**config.mk**
```make
export PLATFORM = asap7
export DESIGN_NAME = pipe_stage_reg
export DESIGN_NICKNAME = d
export VERILOG_FILES = /design/src/rtl/pipe_pkg.sv /design/src/rtl/pipe_stage_reg.sv
export SDC_FILE = /design/constraint.sdc
export NUM_CORES = 1
export LEC_CHECK = 0
export BUFFER_PORTS_ARGS = -buffer_cell BUFx2_ASAP7_75t_R
export CAP_MARGIN = 20
export CORE_ASPECT_RATIO = 0.8
export CORE_MARGIN = 2.5
export CORE_UTILIZATION = 37
export CORNER = TC
export CTS_BUF_LIST = BUFx8_ASAP7_75t_R BUFx16f_ASAP7_75t_R
export DETAILED_ROUTE_END_ITERATION = 12
export PLACE_DENSITY = 0.56
export SYNTH_ARGS = -nofsm -noshare
export SYNTH_HDL_FRONTEND = slang
export SYNTH_SLANG_ARGS = --single-unit
```
**constraint.sdc**
```tcl
# times in ps, capacitances in fF
create_clock -name clk_i -period 645 [get_ports clk_i]
set_clock_uncertainty 5 [all_clocks]
set_input_delay 64.5 -clock clk_i [delete_from_list [all_inputs] [get_ports clk_i]]
set_output_delay 64.5 -clock clk_i [all_outputs]
set_load 5 [all_outputs]
```
**src/rtl/pipe_pkg.sv**
```systemverilog
// Shared pipeline definitions: per-stage bundle widths, field offsets inside
// the bundles, and the occupancy encoding reported by pipe_stage_reg.
package pipe_pkg;

  localparam int unsigned EXMEM_W = 140;
  localparam int unsigned MEMWB_W = 71;

  // EX/MEM bundle layout, MSB first.
  localparam int unsigned JUMP_BIT       = 139;
  localparam int unsigned JUMP_ADDR_MSB  = 138;
  localparam int unsigned JUMP_ADDR_LSB  = 107;
  localparam int unsigned DECODER_MSB    = 106;
  localparam int unsigned DECODER_LSB    = 75;
  localparam int unsigned ALU_RES_MSB    = 74;
  localparam int unsigned ALU_RES_LSB    = 43;
  localparam int unsigned RS2_DATA_MSB   = 42;
  localparam int unsigned RS2_DATA_LSB   = 11;
  localparam int unsigned RD_MSB         = 10;
  localparam int unsigned RD_LSB         = 6;
  localparam int unsigned MEM_WE_BIT     = 5;
  localparam int unsigned MEM_RE_BIT     = 4;
  localparam int unsigned REG_WE_BIT     = 3;
  localparam int unsigned FUNCT3_MSB     = 2;
  localparam int unsigned FUNCT3_LSB     = 0;

  typedef struct packed {
    logic        jump;
    logic [31:0] jump_addr;
    logic [31:0] decoder;
    logic [31:0] alu_res;
    logic [31:0] rs2_data;
    logic [4:0]  rd;
    logic        mem_we;
    logic        mem_re;
    logic        reg_we;
    logic [2:0]  funct3;
  } exmem_t;

  // MEM/WB bundle layout, MSB first.
  localparam int unsigned WB_REG_WE_BIT  = 70;
  localparam int unsigned WB_RD_MSB      = 69;
  localparam int unsigned WB_RD_LSB      = 65;
  localparam int unsigned WB_DATA_MSB    = 64;
  localparam int unsigned WB_DATA_LSB    = 33;
  localparam int unsigned WB_PC_MSB      = 32;
  localparam int unsigned WB_PC_LSB      = 1;
  localparam int unsigned WB_TRAP_BIT    = 0;

  typedef struct packed {
    logic        reg_we;
    logic [4:0]  rd;
    logic [31:0] wb_data;
    logic [31:0] pc;
    logic        trap;
  } memwb_t;

  // Occupancy encoding of a stage register (entries held).
  localparam logic [1:0] OCC_EMPTY = 2'd0;
  localparam logic [1:0] OCC_ONE   = 2'd1;
  localparam logic [1:0] OCC_FULL  = 2'd2;

  function automatic logic [1:0] occ_count(input logic main_v, input logic skid_v);
    return {1'b0, main_v} + {1'b0, skid_v};
  endfunction

endpackage

```
**src/rtl/pipe_stage_reg.sv**
```systemverilog
// Generic pipeline stage register with valid/ready handshake, stall, flush
// and an optional 2-entry skid buffer that keeps in_ready_o registered.
module pipe_stage_reg
  import pipe_pkg::*;
#(
  parameter int unsigned       DATA_W     = EXMEM_W,
  parameter bit                SKID       = 1'b1,
  parameter logic [DATA_W-1:0] FLUSH_DATA = '0
) (
  input  logic              clk_i,
  input  logic              rst_n,
  input  logic              flush_i,
  input  logic              in_valid_i,
  output logic              in_ready_o,
  input  logic [DATA_W-1:0] in_data_i,
  output logic              out_valid_o,
  input  logic              out_ready_i,
  output logic [DATA_W-1:0] out_data_o,
  output logic [1:0]        occ_o
);

  // Handshake: a beat moves in on a rising edge with in_valid_i & in_ready_o,
  // and out with out_valid_o & out_ready_i; flush_i at the same edge wins.
  logic              r_main_valid;
  logic [DATA_W-1:0] r_main_data;
  logic              w_skid_valid;
  logic              w_in_ready;
  logic              w_in_fire;

  assign w_in_fire = in_valid_i & w_in_ready;

  if (SKID) begin : g_skid
    logic              r_skid_valid;
    logic [DATA_W-1:0] r_skid_data;
    logic              w_main_free;

    // Main can take a new entry when empty or when its beat leaves this edge.
    assign w_main_free  = ~r_main_valid | out_ready_i;
    assign w_in_ready   = ~r_skid_valid;
    assign w_skid_valid = r_skid_valid;

    always_ff @(posedge clk_i or negedge rst_n) begin
      if (!rst_n) begin
        r_main_valid <= 1'b0;
        r_main_data  <= FLUSH_DATA;
      end else if (flush_i) begin
        r_main_valid <= 1'b0;
        r_main_data  <= FLUSH_DATA;
      end else if (w_main_free) begin
        if (r_skid_valid) begin
          r_main_valid <= 1'b1;
          r_main_data  <= r_skid_data;
        end else if (w_in_fire) begin
          r_main_valid <= 1'b1;
          r_main_data  <= in_data_i;
        end else begin
          r_main_valid <= 1'b0;
        end
      end
    end

    // The skid entry only ever holds a beat older than anything still upstream.
    always_ff @(posedge clk_i or negedge rst_n) begin
      if (!rst_n) begin
        r_skid_valid <= 1'b0;
        r_skid_data  <= FLUSH_DATA;
      end else if (flush_i) begin
        r_skid_valid <= 1'b0;
        r_skid_data  <= FLUSH_DATA;
      end else if (r_skid_valid) begin
        if (w_main_free) begin
          r_skid_valid <= 1'b0;
        end
      end else if (w_in_fire && !w_main_free) begin
        r_skid_valid <= 1'b1;
        r_skid_data  <= in_data_i;
      end
    end
  end else begin : g_single
    logic w_out_fire;

    assign w_out_fire   = r_main_valid & out_ready_i;
    assign w_in_ready   = ~r_main_valid | out_ready_i;
    assign w_skid_valid = 1'b0;

    // Data is left in place when a beat drains; only valid drops.
    always_ff @(posedge clk_i or negedge rst_n) begin
      if (!rst_n) begin
        r_main_valid <= 1'b0;
        r_main_data  <= FLUSH_DATA;
      end else if (flush_i) begin
        r_main_valid <= 1'b0;
        r_main_data  <= FLUSH_DATA;
      end else if (w_in_fire) begin
        r_main_valid <= 1'b1;
        r_main_data  <= in_data_i;
      end else if (w_out_fire) begin
        r_main_valid <= 1'b0;
      end
    end
  end

  assign in_ready_o  = w_in_ready;
  assign out_valid_o = r_main_valid;
  assign out_data_o  = r_main_data;
  assign occ_o       = occ_count(r_main_valid, w_skid_valid);

  a_single_occ : assert property (@(posedge clk_i) disable iff (!rst_n)
    (SKID || (occ_o != OCC_FULL)));

  a_stall_stable : assert property (@(posedge clk_i) disable iff (!rst_n)
    (out_valid_o && !out_ready_i && !flush_i) |=> (out_valid_o && $stable(out_data_o)));

endmodule

```
**asap7_excerpts/config.mk**
```make
# Excerpt of asap7/config.mk
# A value set with ?= is a default, which the design's own settings replace.
export DONT_USE_CELLS          = *x1p*_ASAP7* *xp*_ASAP7*
export DONT_USE_CELLS          += SDF* ICG*
export MIN_ROUTING_LAYER       ?= M2
export MIN_CLK_ROUTING_LAYER   ?= M4
export MAX_ROUTING_LAYER       ?= M7
```
**asap7_excerpts/tech.lef**
```lef
# Excerpt of asap7/lef/asap7_tech_1x_201209.lef
LAYER M2
  TYPE ROUTING ;
  DIRECTION HORIZONTAL ;
  WIDTH 0.018 ;
  PITCH 0.045 0.036 ;
END M2
LAYER M3
  TYPE ROUTING ;
  DIRECTION VERTICAL ;
  PITCH 0.036 ;
  WIDTH 0.018 ;
END M3
LAYER M4
  TYPE ROUTING ;
  DIRECTION HORIZONTAL ;
  PITCH 0.048 ;
  WIDTH 0.024 ;
END M4
LAYER M5
  TYPE ROUTING ;
  DIRECTION VERTICAL ;
  PITCH 0.048 ;
  WIDTH 0.024 ;
END M5
LAYER M6
  TYPE ROUTING ;
  DIRECTION HORIZONTAL ;
  PITCH 0.064 ;
  WIDTH 0.032 ;
END M6
LAYER M7
  TYPE ROUTING ;
  DIRECTION VERTICAL ;
  PITCH 0.064 ;
  WIDTH 0.032 ;
  TYPE ROUTING ;
  DIRECTION VERTICAL ;
END M7
# Excerpt of asap7/lef/asap7sc7p5t_28_R_1x_220121a.lef
SITE asap7sc7p5t
  CLASS CORE ;
  SIZE 0.054 BY 0.270 ;
END asap7sc7p5t
```
**asap7_excerpts/setRC.tcl**
```tcl
# Excerpt of asap7/setRC.tcl
# Resistance in kohm and capacitance in fF, per um of wire. Final timing uses extracted values instead.
set_layer_rc -layer M2 -resistance 4.62311E-02 -capacitance 1.84542E-01
set_layer_rc -layer M3 -resistance 3.63251E-02 -capacitance 1.53955E-01
set_layer_rc -layer M4 -resistance 2.03083E-02 -capacitance 1.89434E-01
set_layer_rc -layer M5 -resistance 1.93005E-02 -capacitance 1.71593E-01
set_layer_rc -layer M6 -resistance 1.18619E-02 -capacitance 1.76146E-01
set_layer_rc -layer M7 -resistance 1.25311E-02 -capacitance 1.47030E-01
set_wire_rc -signal -resistance 3.23151E-02 -capacitance 1.73323E-01
set_wire_rc -clock -resistance 5.13971E-02 -capacitance 1.44549E-01
```
**asap7_excerpts/cells.lib**
```liberty
/* An excerpt, not the whole library; the values are those that the flow read. Cells: for some kinds
   of gate, the type with the most total area after synthesis (run 1). Some cells of the worst setup
   path after synthesis (run 1) are included. Delay tables are given for some arcs of that path, cut
   to the rows and columns near its slews and loads. Of an arc's conditions, only those that set its
   delay on the path are kept. The other tables are samples, cut to their first index points. Units
   and nominal conditions, the same in each file, are given once. Everything else is left out. */
/* asap7/lib/NLDM/asap7sc7p5t_AO_RVT_TT_nldm_211120.lib.gz */
library (asap7sc7p5t_AO_RVT_TT_nldm_211120) {
  delay_model : table_lookup;
  capacitive_load_unit (1,ff);
  leakage_power_unit : "1pW";
  time_unit : "1ps";
  voltage_unit : "1V";
  nom_temperature : 25;
  nom_voltage : 0.7;
  operating_conditions (PVT_0P7V_25C) {
    process : 1;
    temperature : 25;
    voltage : 0.7;
  }
  cell (AO22x2_ASAP7_75t_R) {
    area : 0.1458;
    leakage_power () {
      value : 189.949;
    }
    pin (Y) {
      direction : output;
      function : "(A1 * A2) + (B1 * B2)";
    }
    pin (A1) {
      direction : input;
      capacitance : 0.510194;
      rise_capacitance : 0.510194;
      fall_capacitance : 0.509148;
    }
    pin (A2) {
      direction : input;
      capacitance : 0.558678;
      rise_capacitance : 0.552116;
      fall_capacitance : 0.558678;
    }
    pin (B1) {
      direction : input;
      capacitance : 0.546109;
      rise_capacitance : 0.546109;
      fall_capacitance : 0.537744;
    }
    pin (B2) {
      direction : input;
      capacitance : 0.584891;
      rise_capacitance : 0.584861;
      fall_capacitance : 0.584891;
    }
  }
}
/* asap7/lib/NLDM/asap7sc7p5t_INVBUF_RVT_TT_nldm_220122.lib.gz */
library (asap7sc7p5t_INVBUF_RVT_TT_nldm_211120) {
  lu_table_template (delay_template_7x7_x1) {
    variable_1 : input_net_transition;
    variable_2 : total_output_net_capacitance;
  }
  cell (BUFx2_ASAP7_75t_R) {
    area : 0.0729;
    pin (Y) {
      direction : output;
      function : "A";
      timing () {
        related_pin : "A";
        timing_sense : positive_unate;
        timing_type : combinational;
        cell_fall (delay_template_7x7_x1) {
          index_1 ("5, 10, 20, 40");
          index_2 ("2.88, 5.76, 11.52");
          values ( \
            "21.5177, 26.7805, 36.4587", \
            "23.2247, 28.4881, 38.1668", \
            "26.8191, 32.0155, 41.7962", \
            "33.4216, 38.7057, 48.4234" \
          );
        }
      }
    }
    pin (A) {
      direction : input;
      capacitance : 0.534279;
      rise_capacitance : 0.534279;
      fall_capacitance : 0.53423;
    }
  }
  cell (BUFx3_ASAP7_75t_R) {
    area : 0.08748;
    pin (Y) {
      direction : output;
      function : "A";
      timing () {
        related_pin : "A";
        timing_sense : positive_unate;
        timing_type : combinational;
        cell_fall (delay_template_7x7_x1) {
          index_1 ("20, 40, 80");
          index_2 ("2.88, 5.76");
          values ( \
            "24.2364, 27.9728", \
            "30.5576, 34.4179", \
            "39.3076, 43.3931" \
          );
        }
      }
    }
    pin (A) {
      direction : input;
      capacitance : 0.62959;
      rise_capacitance : 0.62959;
      fall_capacitance : 0.629566;
    }
  }
  cell (INVx1_ASAP7_75t_R) {
    area : 0.04374;
    leakage_power () {
      value : 51.1588;
    }
    pin (Y) {
      direction : output;
      function : "!A";
    }
    pin (A) {
      direction : input;
      capacitance : 0.619928;
      rise_capacitance : 0.619928;
      fall_capacitance : 0.619647;
    }
  }
}
/* asap7/lib/NLDM/asap7sc7p5t_OA_RVT_TT_nldm_211120.lib.gz */
library (asap7sc7p5t_OA_RVT_TT_nldm_211120) {
  power_lut_template (power_template_7x7_x1) {
    variable_1 : input_transition_time;
    variable_2 : total_output_net_capacitance;
  }
  cell (OAI22x1_ASAP7_75t_R) {
    area : 0.1458;
    leakage_power () {
      value : 175.944;
    }
    pin (Y) {
      direction : output;
      function : "(!A1 * !A2) + (!B1 * !B2)";
      internal_power () {
        related_pin : "B2";
        when : "(!A1 * A2 * !B1)";
        rise_power (power_template_7x7_x1) {
          index_1 ("5, 10, 20");
          index_2 ("0.72, 1.44, 2.88");
          values ( \
            "0.38288, 0.383716, 0.385269", \
            "0.376819, 0.376965, 0.381142", \
            "0.371713, 0.373731, 0.37633" \
          );
        }
      }
    }
    pin (A1) {
      direction : input;
      capacitance : 1.07027;
      rise_capacitance : 1.05422;
      fall_capacitance : 1.07027;
    }
    pin (A2) {
      direction : input;
      capacitance : 1.2082;
      rise_capacitance : 1.2082;
      fall_capacitance : 1.20629;
    }
    pin (B1) {
      direction : input;
      capacitance : 0.978748;
      rise_capacitance : 0.977069;
      fall_capacitance : 0.978748;
    }
    pin (B2) {
      direction : input;
      capacitance : 1.12179;
      rise_capacitance : 1.12179;
      fall_capacitance : 1.1063;
    }
  }
}
/* asap7/lib/NLDM/asap7sc7p5t_SEQ_RVT_TT_nldm_220123.lib */
library (asap7sc7p5t_SEQ_RVT_TT_nldm_220123) {
  lu_table_template (delay_template_7x7) {
    variable_1 : input_net_transition;
    variable_2 : total_output_net_capacitance;
  }
  power_lut_template (passive_power_template_7x1) {
    variable_1 : input_transition_time;
  }
  cell (DFFASRHQNx1_ASAP7_75t_R) {
    area : 0.37908;
    leakage_power () {
      value : 288.555;
    }
    pin (QN) {
      direction : output;
      function : "IQN";
      timing () {
        related_pin : "CLK";
        timing_sense : non_unate;
        timing_type : rising_edge;
        cell_fall (delay_template_7x7) {
          index_1 ("5, 10");
          index_2 ("2.88, 5.76, 11.52");
          values ( \
            "67.2161, 80.6453, 102.26", \
            "68.9454, 82.3745, 103.994" \
          );
        }
      }
    }
    pin (CLK) {
      direction : input;
      capacitance : 0.462899;
      rise_capacitance : 0.462899;
      fall_capacitance : 0.461096;
      internal_power () {
        when : "(!D * !RESETN * !SETN * !QN)";
        rise_power (passive_power_template_7x1) {
          index_1 ("5, 10");
          values ( \
            "0.267014, 0.264108" \
          );
        }
      }
    }
    pin (D) {
      direction : input;
      capacitance : 0.561679;
      rise_capacitance : 0.561679;
      fall_capacitance : 0.558755;
    }
    pin (RESETN) {
      direction : input;
      capacitance : 0.73979;
      rise_capacitance : 0.73979;
      fall_capacitance : 0.737324;
    }
    pin (SETN) {
      direction : input;
      capacitance : 1.07945;
      rise_capacitance : 1.07724;
      fall_capacitance : 1.07945;
    }
    ff (IQN,IQNN) {
      clear : "!SETN";
      clocked_on : "CLK";
      next_state : "!D";
      preset : "!RESETN";
    }
  }
}
/* asap7/lib/NLDM/asap7sc7p5t_SIMPLE_RVT_TT_nldm_211120.lib.gz */
library (asap7sc7p5t_SIMPLE_RVT_TT_nldm_211120) {
  lu_table_template (delay_template_7x7_x1) {
    variable_1 : input_net_transition;
    variable_2 : total_output_net_capacitance;
  }
  cell (NAND2x1_ASAP7_75t_R) {
    area : 0.08748;
    leakage_power () {
      value : 91.2355;
    }
    pin (Y) {
      direction : output;
      function : "(!A) + (!B)";
    }
    pin (A) {
      direction : input;
      capacitance : 0.990183;
      rise_capacitance : 0.990183;
      fall_capacitance : 0.953971;
    }
    pin (B) {
      direction : input;
      capacitance : 0.990331;
      rise_capacitance : 0.988843;
      fall_capacitance : 0.990331;
    }
  }
  cell (XOR2x2_ASAP7_75t_R) {
    area : 0.16038;
    pin (Y) {
      direction : output;
      function : "(A * !B) + (!A * B)";
      timing () {
        related_pin : "A";
        timing_sense : negative_unate;
        timing_type : combinational;
        when : "B";
        cell_rise (delay_template_7x7_x1) {
          index_1 ("20, 40");
          index_2 ("1.44, 2.88, 5.76");
          values ( \
            "37.0541, 40.8184, 47.3287", \
            "42.2355, 46.0374, 52.5525" \
          );
        }
      }
    }
    pin (A) {
      direction : input;
      capacitance : 0.920837;
      rise_capacitance : 0.839147;
      fall_capacitance : 0.920837;
    }
    pin (B) {
      direction : input;
      capacitance : 0.972031;
      rise_capacitance : 0.972031;
      fall_capacitance : 0.964337;
    }
  }
}
```
======== Use of the excerpt's cells after synthesis (run 1) ========
cells by type
  library cell      number  total area (µm²)
  DFFASRHQNx1       282     106.901
  OAI22x1           140     20.412
  AO22x2            100     14.580
  INVx1             283     12.378
  NAND2x1           141     12.335
  BUFx2             43      3.135
  BUFx3             27      2.362
  XOR2x2            1       0.160
  other types (13)  215     26.579
  all cells         1232    198.842

======== Worst setup path after synthesis (run 1), arc by arc ========
Ideal clock, no wire load.
launch
  path kind ............................... register -> output
  launch clock arrival .................... 0.0 ps
arcs
  library cell  pins       edges         input transition (ps)  fanout  output load (fF)  cell delay (ps)
  DFFASRHQNx1   CLK -> QN  rise -> fall  0.0                    2       5.63              78.3
  BUFx3         A -> Y     fall -> fall  55.6                   7       4.83              36.7
  BUFx2         A -> Y     fall -> fall  17.0                   10      5.34              30.2
  BUFx2         A -> Y     fall -> fall  22.4                   10      6.92              34.8
  XOR2x2        A -> Y     fall -> rise  27.6                   1       5.00              47.6
at the end point
  arrival ................................. 227.5 ps
  data required time ...................... 575.5 ps
  setup slack ............................. 348.0 ps

==> results.toml, run 1 <==
[sta]
fmax_ghz = 2.211
fin_crit_ps = 452.3
setup_viol = 0
slew_headroom = 0.1302
rsz0062_at_grt = "false"
final_hold_viol_count = 0
setup_slack_ps = 192.7
tightest_slew_ps = 278.3
setup-tns-final_ps = 0
fin_crit_sh = 0.7012
slew_viol_final = 0

[routing]
wl_microns = 4883
wl_m2_microns = 1937
wl_per_cell_microns = 2.351
drc = 0
drt_first_pass_iters = 4
postRouteAntennaNets = 0
dr_wl_m4_microns = 520
vias = 13730
drt_iter0_drc = 312
wl_m3_microns = 2183
viasPerCell = 6.609

[flow_run]
maxCapViolCount = 0

[synthesis]
synth_warnings = 1
synth_cell_types = 21
synth.avg_cell_area_sq_um = 0.1614
synthSimpleGateAreaFrac = 0.06570
ys_ff_latch = 282
synth-compound-area-share = 0.2758
synth_comb_area_leader = "compound AO/OA/AOI/OAI gates"
ys_seq_area_frac = 0.5376
synth_fa_ha_area_frac = 0
synthXorXnorAreaFrac = 0.0008066
synth_cells = 1232
syn_area_sq_um = 198.8

[finish]
drive_gt1_frac = 0.3749
area_growth_pct = 22.90
num-fill-cells = 2742
final_common_cell = "BUFx2"
finalNetCount = 2029
layout_common_cells = "BUFx2 (430), INVx1 (286), DFFASRHQNx1 (282), TIEHIx1 (282), NAND2x1 (141)"
antenna_cells = 0

[grt]
grt_max_degree = 140
track_usage = 0.07118
grt_pass1_wl_microns = 7384
grt_pass1_vias = 12460
grt-ovfl-total = 0

[floorplanning]
core_sq_um = 530.8
num_rows = 76
die_area_sq_um = 795.6
die_h_microns = 25.73
initial_core_util = 0.3746
dieWidth_microns = 30.92
io_pins = 289

[cts]
cts_root_buf = "BUFx8"
clock_path_buffers = 3
numCtsBuffers = 17
clk_latency_ps = 85
clkTransAtPathRegs_ps = 17
cts_tree = "done"
cts_setup_buffers = 0
cts_max_level = 1
clkSinkCount = 282

[power]
powerDensity_nw_per_um2 = 3810
ir_worst_vdd_uv = 1632
power_leakage_nw = 154.5

[place]
dp_hpwl_microns = 3236
numPortBuffers = 288
pre_cts_ws_ps = 271.2
place_congestion = 0.5299

[worst_setup_path]
cp.arrival_ps = 383
cp-end-kind = "primary output"
worst-path-max-fanout = 97
criticalPathCategory = "reg2out"
reg2reg_slack_ps = 197
worstPathRequired_ps = 576
setup.worst_path.start_class = "flip-flop"

[hold_path]
hp-class = "in2reg"

[outcome]
outcome = "complete, no violations"
-- final timing paths --
check / from / end / cells past startpoint
worst max-delay path: g_skid.r_skid_valid / in_ready_o / 3
worst min register to register: out_data_o[101] / out_data_o[101] / 1
max in group asynchronous: rst_n / g_skid.r_skid_data[33] / 4
min in group asynchronous: rst_n / out_data_o[52] / 3
worst max register to register: g_skid.r_skid_valid / out_data_o[82] / 6
worst min-delay path: out_ready_i / g_skid.r_skid_valid / 3
-- registers in the layout, indices dropped and copies added (netlist names) --
| name | flops |
|---|---|
| g_skid.r_skid_valid | 1 |
| out_valid_o | 1 |
| out_data_o | 140 |
| g_skid.r_skid_data | 140 |
-- synthesized netlist by cell type, drive strengths merged --
master	n	share of area
AND3	2	0.0015
AO21	1	0.00044
AO22	140	0.10
AOI21	2	0.0012
BUF	93	0.057
DFFASRHQN	282	0.54
INV	284	0.063
NAND2	141	0.062
NOR2	3	0.0013
OA21	140	0.072
OAI22	140	0.10
OR2	1	0.00044
OR3	1	0.00044
TIEHI	1	0.00022
XOR2	1	0.00081
-- critical path: stages, from the launching register on --
cell	delay, ps
DFFASRHQNx1	81
BUFx6f	44
BUFx10	74
BUFx2	42
-- cells by family after synthesis --
| logic type | Yosys count |
|---|---|
| AOI/OAI and AO/OA | 423 |
| xor gates and xnor gates | 1 |
| buffers and inverters | 377 |
| DFF | 282 |
| other | 1 |
| and+or+nand+nor | 148 |
-- layout make-up --
cell class                      instances  area (sq um)  share of cell area
Clock inverter                          3        0.1312           0.0005370
Tap cell                              191         5.570             0.02279
Tie cell                              282         12.33             0.05047
Clock buffer                           18         5.190             0.02124
Multi-Input combinational cell        572         68.07              0.2786
Inverter                              284         12.44             0.05089
Sequential cell                       282         106.9              0.4374
Timing Repair Buffer                  445         33.74              0.1381
-- metal layers --
layer | vias up | part of all wire | GRT usage
M7 | - | 0 | 0
M6 | 0 | 0 | 0
M5 | 2 | 0.049 | 0.02030
M4 | 201 | 0.11 | 0.03107
M3 | 719 | 0.45 | 0.1323
M2 | 7759 | 0.40 | 0.1667
M1 | 5046 | - | -
-- stage by stage --
stage                     area, sq um  power (mW)    util  instances  hold WS [ps]
after floorplan                 211.1      0.5229       -       1513         38.34
after CTS                       243.9      0.9408  0.4595       2075         2.095
final                           244.4      0.9310  0.4604       2077         5.490
after detailed placement        228.2      0.5818  0.4299       1912         51.70
after global routing            244.4      0.9665  0.4604       2077         1.207
after global placement          228.2      0.5807  0.4299       1912         51.59
-- where the power goes --
| group | switching [mW] | internal, mW | leakage [nW] |
|---|---|---|---|
| sequential | 0.0187 | 0.349 | 41.7 |
| combinational | 0.136 | 0.0844 | 105 |
| clock | 0.172 | 0.171 | 8.19 |
-- repair_timing --
action / CTS / global route
hold endpoints to repair: 152 / 1
hold buffers: 142 / 1
endpoints found under the setup margin: 0 / 0
gates resized for setup: 0 / 0
No activity file was read; power rests on OpenSTA's default activity.
==> inputs of run 2 (changes only) <==
--- a/config.mk
+++ b/config.mk
@@ -5,6 +5,7 @@
 export SDC_FILE = /design/constraint.sdc
 export NUM_CORES = 1
 export LEC_CHECK = 0
+export ABC_AREA = 1
 export BUFFER_PORTS_ARGS = -buffer_cell BUFx2_ASAP7_75t_R
 export CAP_MARGIN = 20
 export CORE_ASPECT_RATIO = 0.8
@@ -13,7 +14,7 @@
 export CORNER = TC
 export CTS_BUF_LIST = BUFx8_ASAP7_75t_R BUFx16f_ASAP7_75t_R
 export DETAILED_ROUTE_END_ITERATION = 12
-export PLACE_DENSITY = 0.56
+export PLACE_DENSITY = 0.55
 export SYNTH_ARGS = -nofsm -noshare
 export SYNTH_HDL_FRONTEND = slang
 export SYNTH_SLANG_ARGS = --single-unit
==> constraint.sdc (replaced) <==
# times in ps, capacitances in fF
create_clock -name clk_i -period 430 [get_ports clk_i]
set_clock_uncertainty 5 [all_clocks]
set_input_delay 43 -clock clk_i [delete_from_list [all_inputs] [get_ports clk_i]]
set_output_delay 43 -clock clk_i [all_outputs]
set_load 5 [all_outputs]
==> results.toml, run 2 <==
[sta]
tightest_slew_ps = 270.0
setup_viol = 1
fmax_ghz = 2.309
final_hold_viol_count = 0
holdWs_ps = 3.243
slew_viol_final = 0
rsz0062_at_grt = "false"
fin_crit_sh = 1.007
slew_headroom = 0.1563
fin_crit_ps = 433.0
setup_slack_ps = -3.032

[flow_run]
maxCapViolCount = 0

[finish]
final_cells = 2964
area_growth_pct = 23.80
antenna_cells = 0
finalNetCount = 2882
final_util = 0.4654
layout_common_cells = "NAND2x1 (847), BUFx2 (550), DFFASRHQNx1 (282), TIEHIx1 (282), INVx1 (215)"
final_area_sq_um = 316.9
final_common_cell = "NAND2x1"
drive_gt1_frac = 0.2791

[routing]
wl_m3_microns = 2948
drt_iter0_drc = 346
postRouteAntennaNets = 0
dr_wl_m4_microns = 664
drt_first_pass_iters = 6
wl_m2_microns = 2607
drc = 0
wl_per_cell_microns = 2.184
vias = 18730
viasPerCell = 6.318
wl_microns = 6474

[synthesis]
yosysMostFrequentCell = "NAND2x1"
synth_top_cell_area_share = 0.4177
synth_cells = 1981
synth_warnings = 1
synthTopCellsByCount = "NAND2x1 (847), DFFASRHQNx1 (282), INVx1 (215)"
yosysTopAreaCell = "DFFASRHQNx1"
synth_cell_types = 21
ys_ff_latch = 282
syn_area_sq_um = 255.9
synth-async-reset-ratio = 1.000
synth_ff_type = "DFFASRHQNx1"
ys_seq_area_frac = 0.4177
synth_area_leaders = "DFFASRHQNx1 (42%), NAND2x1 (29%), AOI21x1 (9.6%)"
synth.avg_cell_area_sq_um = 0.1292

[worst_setup_path]
criticalPathCategory = "reg2out"
crit_chain = "BUFx4f, XOR2x2, BUFx2"
cp-end-kind = "primary output"
worst-path-max-fanout = 62
cp.arrival_ps = 385
worstPathRequired_ps = 382
cpPeakStageDelay_ps = 91
setup.worst_path.start_class = "flip-flop"
slowest_stage = "DFFASRHQNx1"

[hold_path]
hp-class = "in2reg"

[place]
place_inst = 2668
place_congestion = 0.5405
dp_hpwl_microns = 4309
postPlaceCellArea_sq_um = 290.2
numPortBuffers = 288

[floorplanning]
dieWidth_microns = 34.40
io_pins = 289
initial_core_util = 0.3759
core_sq_um = 680.9
die_h_microns = 28.52
num_rows = 86
die_area_sq_um = 981.3

[cts]
clkTransAtPathRegs_ps = 23
clkSinkCount = 282
clk_latency_ps = 88
numCtsBuffers = 18
cts_max_level = 1
cts_root_buf = "BUFx8"
cts_tree = "done"
clock_path_buffers = 3

[outcome]
outcome = "finished, violations left"
violations = "negative setup slack"

[grt]
grt_pass1_vias = 17470
grt-ovfl-total = 0
track_usage = 0.07755
grt_pass1_wl_microns = 9943
grt_max_degree = 111

[power]
p_total_mw = 1.724
powerDensity_nw_per_um2 = 5439
power_leakage_nw = 212.9
ir_worst_vdd_uv = 3005
## run 2: metal layers
metal  part of all wire  global-route usage  up-vias
M6                    0                   0        0
M1                    -                   -     7180
M7                    0                   0        -
M2                 0.40              0.1846    10460
M4                 0.10             0.03125      212
M3                 0.46              0.1468      871
M5                0.039             0.01688        0
## run 2: final timing paths
check                                   startpoint                      end  slack, ps  cells after the start
max                            g_skid.r_skid_valid                 occ_o[0]         -3                      3
max in group asynchronous                    rst_n  g_skid.r_skid_data[107]        269                      4
min                                  in_data_i[53]   g_skid.r_skid_data[53]          3                      5
min in group asynchronous                    rst_n   g_skid.r_skid_data[53]         11                      3
min reg2reg                g_skid.r_skid_data[131]  g_skid.r_skid_data[131]         63                      2
max reg2reg                    g_skid.r_skid_valid   g_skid.r_skid_data[61]         55                      6
## run 2: power by group
part | total [mW] | switching (mW) | internal (mW)
Clock | 0.612 | 0.290 | 0.322
Sequential | 0.605 | 0.0174 | 0.588
Combinational | 0.506 | 0.337 | 0.169
Total | 1.72 | 0.644 | 1.08
## run 2: repair_timing
item | 4_1_cts | 5_1_grt
setup buffers | 0 | 0
resized for setup | 0 | 2
endpoints found under the hold margin | 381 | 8
endpoints found under the setup margin | 0 | 2
hold buffers | 257 | 7
## run 2: layout make-up
cell class	instances	area, sq um
multi-input combinational	1344	128.9
clock inverter	7	0.4520
fill	3710	364.0
inverter	217	9.594
tie	282	12.33
clock buffer	24	6.532
sequential	282	106.9
tap	216	6.299
timing repair buffer	592	45.84
## run 2: cells by family (layout without fill, tap and decap cells)
logic type	count (synthesis)	count (layout)	synth area share
xor+xnor	1	1	0.0006266
other cells	1	282	0.0001709
flops	282	282	0.4177
buf+inv	354	840	0.07850
compound gates	283	283	0.1211
simple gates	1060	1060	0.3820
## run 2: worst max-delay path, delay by kind of cell (launching register included)
kind	cells	cell delay, ps
DFF	1	91
xor gates and xnor gates	1	63
buffers and inverters	2	84
## run 2: per-stage QoR
stage | TNS [ps] | setup WS [ps]
floorplan | 0 | 138.6
global placement | 0 | 96.20
detailed placement | 0 | 89.04
CTS | 0 | 10.63
global route | 0 | 6.601
finish | -3.032 | -3.032
==> inputs of run 3 (changes only) <==
--- a/config.mk
+++ b/config.mk
@@ -8,13 +8,15 @@
 export ABC_AREA = 1
 export BUFFER_PORTS_ARGS = -buffer_cell BUFx2_ASAP7_75t_R
 export CAP_MARGIN = 20
+export CELL_PAD_IN_SITES_DETAIL_PLACEMENT = 0
+export CELL_PAD_IN_SITES_GLOBAL_PLACEMENT = 1
 export CORE_ASPECT_RATIO = 0.8
 export CORE_MARGIN = 2.5
 export CORE_UTILIZATION = 37
 export CORNER = TC
 export CTS_BUF_LIST = BUFx8_ASAP7_75t_R BUFx16f_ASAP7_75t_R
 export DETAILED_ROUTE_END_ITERATION = 12
-export PLACE_DENSITY = 0.55
+export PLACE_DENSITY = 0.67
 export SYNTH_ARGS = -nofsm -noshare
 export SYNTH_HDL_FRONTEND = slang
 export SYNTH_SLANG_ARGS = --single-unit
==> results.toml, run 3 (synthesized netlist as in run 2, its figures left out) <==
[finish]
final_cells = 2911
finalNetCount = 2832
antenna_cells = 0
area_growth_pct = 22.32
final_area_sq_um = 313.1
drive_gt1_frac = 0.2653
final_common_cell = "NAND2x1"
layout_common_cells = "NAND2x1 (847), BUFx2 (505), DFFASRHQNx1 (282), TIEHIx1 (282), INVx1 (214)"
num-fill-cells = 3717
final_util = 0.4598

[power]
power_leakage_nw = 209.8
p_total_mw = 1.699
powerDensity_nw_per_um2 = 5427
ir_worst_vdd_uv = 2544

[routing]
drt_iter0_drc = 299
drc = 0
viasPerCell = 6.343
wl_microns = 6436
postRouteAntennaNets = 0
wl_per_cell_microns = 2.211
vias = 18460
drt_first_pass_iters = 4

[place]
dp_hpwl_microns = 4282
numPortBuffers = 288
pre_cts_ws_ps = 103.0
place_congestion = 0.5352
place_inst = 2660
postPlaceCellArea_sq_um = 289.0

[sta]
setup-tns-final_ps = 0
slew_headroom = 0.1423
slew_viol_final = 0
tightest_slew_ps = 274.5
setup_slack_ps = 59.23
fmax_ghz = 2.697
holdWs_ps = 3.895
rsz0062_at_grt = "false"
fin_crit_sh = 0.8623
final_hold_viol_count = 0
setup_viol = 0
fin_crit_ps = 370.8

[worst_setup_path]
worst-path-max-fanout = 86
worstPathRequired_ps = 503
setup.worst_path.start_class = "flip-flop"
cp.arrival_ps = 444
criticalPathCategory = "reg2reg"
reg2reg_slack_ps = 59
cp-end-kind = "flip-flop"

[grt]
grt_pass1_vias = 17300
grt_pass1_wl_microns = 9938
grt_max_degree = 149
grt-ovfl-total = 0
track_usage = 0.07735

[floorplanning]
dieWidth_microns = 34.40
initial_core_util = 0.3759
io_pins = 289
die_area_sq_um = 981.3
num_rows = 86
core_sq_um = 680.9
die_h_microns = 28.52

[cts]
cts_tree = "done"
cts_max_level = 1
clkTransAtPathRegs_ps = 18
cts_root_buf = "BUFx8"
cts_setup_buffers = 0
clock_path_buffers = 3
clkSinkCount = 282
cts_hold_buf = 218
numCtsBuffers = 18
clk_latency_ps = 89

[outcome]
outcome = "complete, no violations"

[hold_path]
hp-class = "in2reg"

[flow_run]
maxCapViolCount = 0
## run 3: cell count changes in the layout (fill, tap and decap cells not counted), sizes merged
cell / change
INV: -1
BUF: -52
## run 3: final timing paths
check	startpoint	endpoint	cells past startpoint
max in group asynchronous	rst_n	g_skid.r_skid_data[62]	4
min in group asynchronous	rst_n	out_data_o[12]	4
max reg2reg	g_skid.r_skid_valid	out_data_o[41]	7
min reg2reg	g_skid.r_skid_data[100]	g_skid.r_skid_data[100]	2
min	in_data_i[120]	out_data_o[120]	6
max	g_skid.r_skid_valid	out_data_o[41]	7
## run 3: report_power, final
group | switching, mW | internal, mW | leakage [nW]
Sequential | 0.0172 | 0.588 | 43.8
Combinational | 0.335 | 0.164 | 156
Clock | 0.288 | 0.306 | 9.98
## run 3: final cells by class
class | instances | area [sq um] | area share
multi-input combinational | 1344 | 128.9 | 0.4117
sequential | 282 | 106.9 | 0.3415
timing repair buffer | 542 | 42.47 | 0.1357
tie | 282 | 12.33 | 0.03940
inverter | 217 | 9.594 | 0.03064
tap | 216 | 6.299 | 0.02012
clock buffer | 22 | 6.182 | 0.01975
clock inverter | 6 | 0.3791 | 0.001211
## run 3: routing by layer
metal  global-route usage  wire [microns]
M2                 0.1904            2724
M5                0.01743             254
M7                      0               0
M4                0.02601             556
M6                      0               0
M3                 0.1447            2901
## run 3: critical path: stages (launching register included)
cell         delay (ps)
DFFASRHQNx1          87
BUFx10               38
BUFx24               31
BUFx24               39
NAND2x1              47
AOI21x1              21
NAND2x1              23
NAND2x1              11
